--- src/rtl/serial_pkg.sv ---
// Shared types and line levels for the serial frame transmitter.
// The optional parity state is only used when SERIAL_TX_PARITY_EN is defined.
package serial_pkg;

    typedef enum logic [2:0] {
        IDLE   = 3'd0,
        START  = 3'd1,
        DATA   = 3'd2,
        PARITY = 3'd3,
        STOP   = 3'd4
    } tx_state_t;

    localparam int   DATA_BITS   = 8;
    localparam logic IDLE_LEVEL  = 1'b1;
    localparam logic START_LEVEL = 1'b0;

endpackage

--- src/rtl/serial_tx_bit_timer.sv ---
// Bit-period timer: counts 0..CLKS_PER_BIT-1 and flags the final cycle of each bit.
// tick is a flop that is high exactly while the count sits on its last value.
module bit_timer #(
    parameter int CLKS_PER_BIT = 16
) (
    input  logic clk,
    input  logic rst,
    input  logic clr,
    output logic tick
);

    localparam logic [7:0] LAST      = 8'(CLKS_PER_BIT - 1);
    localparam logic       ONE_CYCLE = (CLKS_PER_BIT == 1);

    logic [7:0] timer;

    // With a one-cycle bit every cycle is the last one, so tick never drops.
    always_ff @(posedge clk or negedge rst) begin
        if (!rst) begin
            timer <= '0;
            tick  <= ONE_CYCLE;
        end else if (clr || tick) begin
            timer <= '0;
            tick  <= ONE_CYCLE;
        end else begin
            timer <= timer + 8'd1;
            tick  <= (timer == LAST - 8'd1);
        end
    end

endmodule

--- src/rtl/serial_tx.sv ---
// Parallel-to-serial frame transmitter: start bit, 8 data bits LSB first, optional even
// parity (define SERIAL_TX_PARITY_EN), stop bit. Line idles high.
module serial_tx
    import serial_pkg::*;
#(
    parameter int CLKS_PER_BIT = 16
) (
    input  logic       clk,
    input  logic       rst,
    input  logic [7:0] data_in,
    input  logic       valid,
    output logic       ready,
    output logic       ser_out,
    output logic       busy,
    output logic [3:0] bit_idx,
    output logic       done
);

    localparam logic [2:0] ST_IDLE   = IDLE;
    localparam logic [2:0] ST_START  = START;
    localparam logic [2:0] ST_DATA   = DATA;
    localparam logic [2:0] ST_STOP   = STOP;
`ifdef SERIAL_TX_PARITY_EN
    localparam logic [2:0] ST_PARITY = PARITY;
`endif

    logic [2:0] state, state_nx;
    logic [7:0] shreg, shreg_nx;
    logic [3:0] idx_nx;
    logic       ser_nx;
    logic       tick;
    logic       clr;
`ifdef SERIAL_TX_PARITY_EN
    logic       par, par_nx;
`endif

    bit_timer #(.CLKS_PER_BIT(CLKS_PER_BIT)) u_timer (
        .clk  (clk),
        .rst  (rst),
        .clr  (clr),
        .tick (tick)
    );

    always_comb begin
        state_nx = state;
        shreg_nx = shreg;
        idx_nx   = bit_idx;
`ifdef SERIAL_TX_PARITY_EN
        par_nx   = par;
`endif
        case (state)
            ST_IDLE: begin
                if (valid) begin
                    state_nx = ST_START;
                    shreg_nx = data_in;
                    idx_nx   = 4'd0;
`ifdef SERIAL_TX_PARITY_EN
                    par_nx   = ^data_in;
`endif
                end
            end
            ST_START: begin
                if (tick) begin
                    state_nx = ST_DATA;
                    idx_nx   = 4'd1;
                end
            end
            ST_DATA: begin
                if (tick) begin
                    shreg_nx = shreg >> 1;
                    idx_nx   = bit_idx + 4'd1;
                    if (bit_idx == 4'(DATA_BITS)) begin
`ifdef SERIAL_TX_PARITY_EN
                        state_nx = ST_PARITY;
`else
                        state_nx = ST_STOP;
`endif
                    end
                end
            end
`ifdef SERIAL_TX_PARITY_EN
            ST_PARITY: begin
                if (tick) begin
                    state_nx = ST_STOP;
                    idx_nx   = bit_idx + 4'd1;
                end
            end
`endif
            ST_STOP: begin
                if (tick) begin
                    state_nx = ST_IDLE;
                    idx_nx   = 4'd0;
                end
            end
            default: begin
                state_nx = ST_IDLE;
                idx_nx   = 4'd0;
            end
        endcase
    end

    // The line level is decoded from the next state so it changes on the same edge as the FSM.
    always_comb begin
        ser_nx = IDLE_LEVEL;
        case (state_nx)
            ST_START:  ser_nx = START_LEVEL;
            ST_DATA:   ser_nx = shreg_nx[0];
`ifdef SERIAL_TX_PARITY_EN
            ST_PARITY: ser_nx = par_nx;
`endif
            default:   ser_nx = IDLE_LEVEL;
        endcase
    end

    assign clr   = (state_nx != state) || (state == ST_IDLE);
    assign ready = (state == ST_IDLE);
    assign busy  = (state != ST_IDLE);
    assign done  = (state == ST_STOP) && tick;

    always_ff @(posedge clk or negedge rst) begin
        if (!rst) begin
            state   <= ST_IDLE;
            shreg   <= '0;
            bit_idx <= '0;
            ser_out <= IDLE_LEVEL;
        end else begin
            state   <= state_nx;
            shreg   <= shreg_nx;
            bit_idx <= idx_nx;
            ser_out <= ser_nx;
        end
    end

`ifdef SERIAL_TX_PARITY_EN
    always_ff @(posedge clk or negedge rst) begin
        if (!rst) begin
            par <= 1'b0;
        end else begin
            par <= par_nx;
        end
    end
`endif

endmodule

--- config.mk ---
export PLATFORM = ihp-sg13g2
export DESIGN_NAME = serial_tx
export DESIGN_NICKNAME = d
export VERILOG_FILES = /design/src/rtl/serial_pkg.sv /design/src/rtl/serial_tx_bit_timer.sv /design/src/rtl/serial_tx.sv
export SDC_FILE = /design/constraint.sdc
export NUM_CORES = 1
export LEC_CHECK = 0
export BUFFER_PORTS_ARGS = -buffer_cell sg13g2_buf_2
export CELL_PAD_IN_SITES_DETAIL_PLACEMENT = 1
export CELL_PAD_IN_SITES_GLOBAL_PLACEMENT = 1
export CORE_UTILIZATION = 40
export DETAILED_ROUTE_END_ITERATION = 10
export PLACE_DENSITY_LB_ADDON = 0.1
export SLEW_MARGIN = 20
export SYNTH_ARGS = -nofsm -noshare
export SYNTH_HDL_FRONTEND = slang
export SYNTH_HIERARCHICAL = 1
export SYNTH_SLANG_ARGS = --single-unit
--- constraint.sdc ---
create_clock -name clk -period 1.38 [get_ports clk]
set_input_delay 0.069 -clock clk [delete_from_list [all_inputs] [get_ports clk]]
set_output_delay 0.069 -clock clk [all_outputs]
set_load 0.005 [all_outputs]
==> implementation parameters <==
Parameter                              Value

Placement
  Detailed placer's ending HPWL ... 3.302 mm
  Pre-CTS setup slack ... 0.2830 ns
  Number of buffer cells added on primary ports ... 18
  Gpl congestion ... 0.4569
  Cell area reported after detailed placement ... 2524 um2

Route
  Metal4 WL post-DR ... 122 um
  Metal2 wire length ... 2.428 mm
  Vias after detailed routing ... 1088
  Number of nets still failing antenna checks after routing ... 0
  Number of violations reported at the end of detailed-routing iteration 0 ... 98
  Routed length per placed instance ... 24.95 um
  Highest routed layer ... Metal4
  Via density per instance ... 6.326
  Metal3 wirelength from detailed routing ... 1.741 mm
  First-pass iteration count of the detailed router ... 4
  DRT Wirelength ... 4.292 mm
  DRC violations left ... 0

Timing
  Worst clock skew ... 0.005092 ns
  Highest clock rate ... 896.2 MHz
  Final setup fails ... 0
  Setup TNS ... 0 ns
  Final worst-path cycle share ... 80.86%
  Smallest setup slack after layout ... 0.2641 ns
  Post-layout minimum cycle time ... 1.116 ns
  Worst-margin pin slew ... 0.3722 ns
  Final Max Tran Viols ... 0
  Slew HR ... 85.15%
  Final Hold Viols ... 0
  Setup repair after global routing missed its margin ... no
  Pins over their fanout limit ... 0

Cells and area
  Antenna diode instance count ... 0
  Layout cell share with drive strength beyond 1 ... 14.53%
  Final std cell area, no fill ... 2613 um2
  Highest-count cells in the layout ignoring fill and taps ... dfrbpq_1, buf_2, nand2_1
  Net count of the finished layout ... 182
  Synth-to-layout area growth ... 9.009%
  Most common cell after layout, fill and taps aside ... dfrbpq_1

Critical path
  Endpoint of the worst-slack reg-to-reg timing path ... u_timer/timer[1]
  Flop-to-flop setup slack ... 0.26 ns
  Crit path capture ... u_timer/timer[1]
  R2R depth ... 7
  Launching point of the worst reg2reg path ... bit_idx[3]
  CP Capture Type ... register
  Worst path required time ... 1.46 ns
  Data arrival, critical path ... 1.20 ns
  Start point of the critical path ... bit_idx[3]
  CP Max Fanout ... 8
  CP Class ... register to register
  Kind of start point of the critical path ... register

Global route
  Maximum number of pins on one net before global-route repair ... 9
  Overall fraction of global-route tracks in use ... 5.134%
  Initial antenna violation count ... 0
  Number of global-route vias before repair ... 1146
  First-pass GRT wire length ... 7.041 mm
  Aggregate global routing overflow ... 0

CTS
  CTS H-tree lvls ... 2
  Clock-pin slew on the worst setup and hold paths ... 0.05 ns
  Clock sink total ... 25
  Worst skew pair latency ... 0.20 ns
  Largest buffer count on any clock path ... 2
  Hold Buf Count CTS ... 0
  Count of buffers added by post-CTS timing repair for setup ... 0
  CTS tree ... built
  Post_cts resized ... 0
  Root Buffer Master ... buf_4
  Number of buffers created by CTS ... 5

Synth
  Yosys synthesis warning count ... 4
  Mean area per synthesized cell ... 16.64 um2
  Xor/xnor cell area share of the yosys netlist ... 3.028%
  Seq/Total Area, Yosys ... 51.10%
  Synthesized netlist cell count ... 144
  Dominant combinational cell family by area after synthesis ... simple AND/OR/NAND/NOR gates
  Top_reg_cell synth ... dfrbpq_1
  Share of the synthesized area in compound gates (AO/OA/AOI/OAI) ... 10.21%
  Post-synthesis mux area share ... 3.028%
  Synth Register Bits ... 25
  Synthesized-area fraction occupied by and/or/nand/nor cells ... 26.20%
  Number of unique standard cell types used by synthesis ... 27
  Post-synth net total ... 155
  Netlist Area Pre-Place ... 2397 um2

Floorplanning
  Count of pins on the block boundary ... 19
  Area of the placeable core ... 5806 um2
  Effective utilization at floorplan ... 41.28%
  Die boundary height ... 112.4 um
  Die Wd ... 112.4 um
  Full die area ... 12640 um2
  Tap cell count ... 0
  Number of core rows ... 20

Outcome
  Result of the run ... finished, final reports clean

Job
  Maximum capacitance violations ... 0

Min path
  Cell count of the worst hold path ... 3
  Type of the most critical hold path ... input port to register

Power and ir drop
  Power per Cell Area ... 831.7 nW/um2
  Largest vdd supply drop ... 4.677 mV
  Reported leakage power ... 193.4 nW
power breakdown:
part / total, mW / switching (mW) / internal [mW]
clock: 0.308 / 0.168 / 0.141
sequential: 1.38 / 0.110 / 1.27
combinational: 0.487 / 0.265 / 0.222
total: 2.17 / 0.542 / 1.63
worst min path at each step:
stage / start / to / slack (ns)
2_1_floorplan: rst / bit_idx[0] / 0.17
5_1_grt: data_in[5] / shreg[5] / 0.06
3_3_place_gp: shreg[2] / shreg[2] / 0.27
4_1_cts: data_in[5] / shreg[5] / 0.07
3_5_place_dp: data_in[5] / shreg[5] / 0.28
6_report: data_in[5] / shreg[5] / 0.07
stage by stage:
stage / hold WS (ns) / power, mW / instances / util [%]
floorplan: 0.1660 / 1.727 / 144 / -
global placement: 0.2711 / 1.858 / 164 / 43.47
detailed placement: 0.2768 / 1.885 / 164 / 43.47
CTS: 0.06524 / 2.193 / 172 / 45.00
global route: 0.06461 / 2.297 / 172 / 45.00
finish: 0.07364 / 2.173 / 172 / 45.00
registers in the layout (all words and copies together), names as in the netlist:
signal,cells
shreg,8
ser_out,1
u_timer/tick,1
u_timer/timer,8
state,3
bit_idx,4
Yosys cell counts (3+ instances only):
cell type | n | area [um2]
a21o_1 | 3 | 38.10
xnor2_1 | 3 | 43.55
mux2_1 | 4 | 72.58
a22oi_1 | 9 | 97.64
nand3_1 | 12 | 108.9
inv_1 | 11 | 59.88
a21oi_1 | 6 | 54.43
nand2b_1 | 4 | 36.29
dfrbpq_1 | 25 | 1225
nand2_1 | 17 | 123.4
and2_1 | 5 | 45.36
nor4_1 | 3 | 32.66
or3_1 | 5 | 63.50
nor2_1 | 10 | 72.58
o21ai_1 | 6 | 54.43
nor2b_1 | 4 | 36.29
cells by family (layout without fill, tap and decap cells):
logic type	after synthesis	count (layout)
buffers and inverters	17	45
and+or+nand+nor	69	69
xor gates and xnor gates	5	5
AOI/OAI and AO/OA	24	24
muxes	4	4
DFF	25	25
worst max-delay path: stages, from the launching register on:
cell	delay (ns)
dfrbpq_1	0.22
nor2b_1	0.17
a21o_1	0.14
o21ai_1	0.05
a22oi_1	0.08
or2_1	0.10
buf_1	0.16
nor2_1	0.07
final cells by class:
type / instances / area [um2]
Fill cell: 410 / 3193
Sequential cell: 25 / 1225
Multi-Input combinational cell: 102 / 1018
Timing Repair Buffer: 26 / 221.4
Clock buffer: 5 / 72.58
Inverter: 11 / 59.88
Clock inverter: 3 / 16.33
routing by layer:
layer   global-route usage [%]  up-vias
Metal1                       -      570
Metal2                   13.80      499
Metal3                   7.397       19
Metal4                  0.1927        0
Metal5                       0        -
No activity file was read; power rests on OpenSTA's default activity.
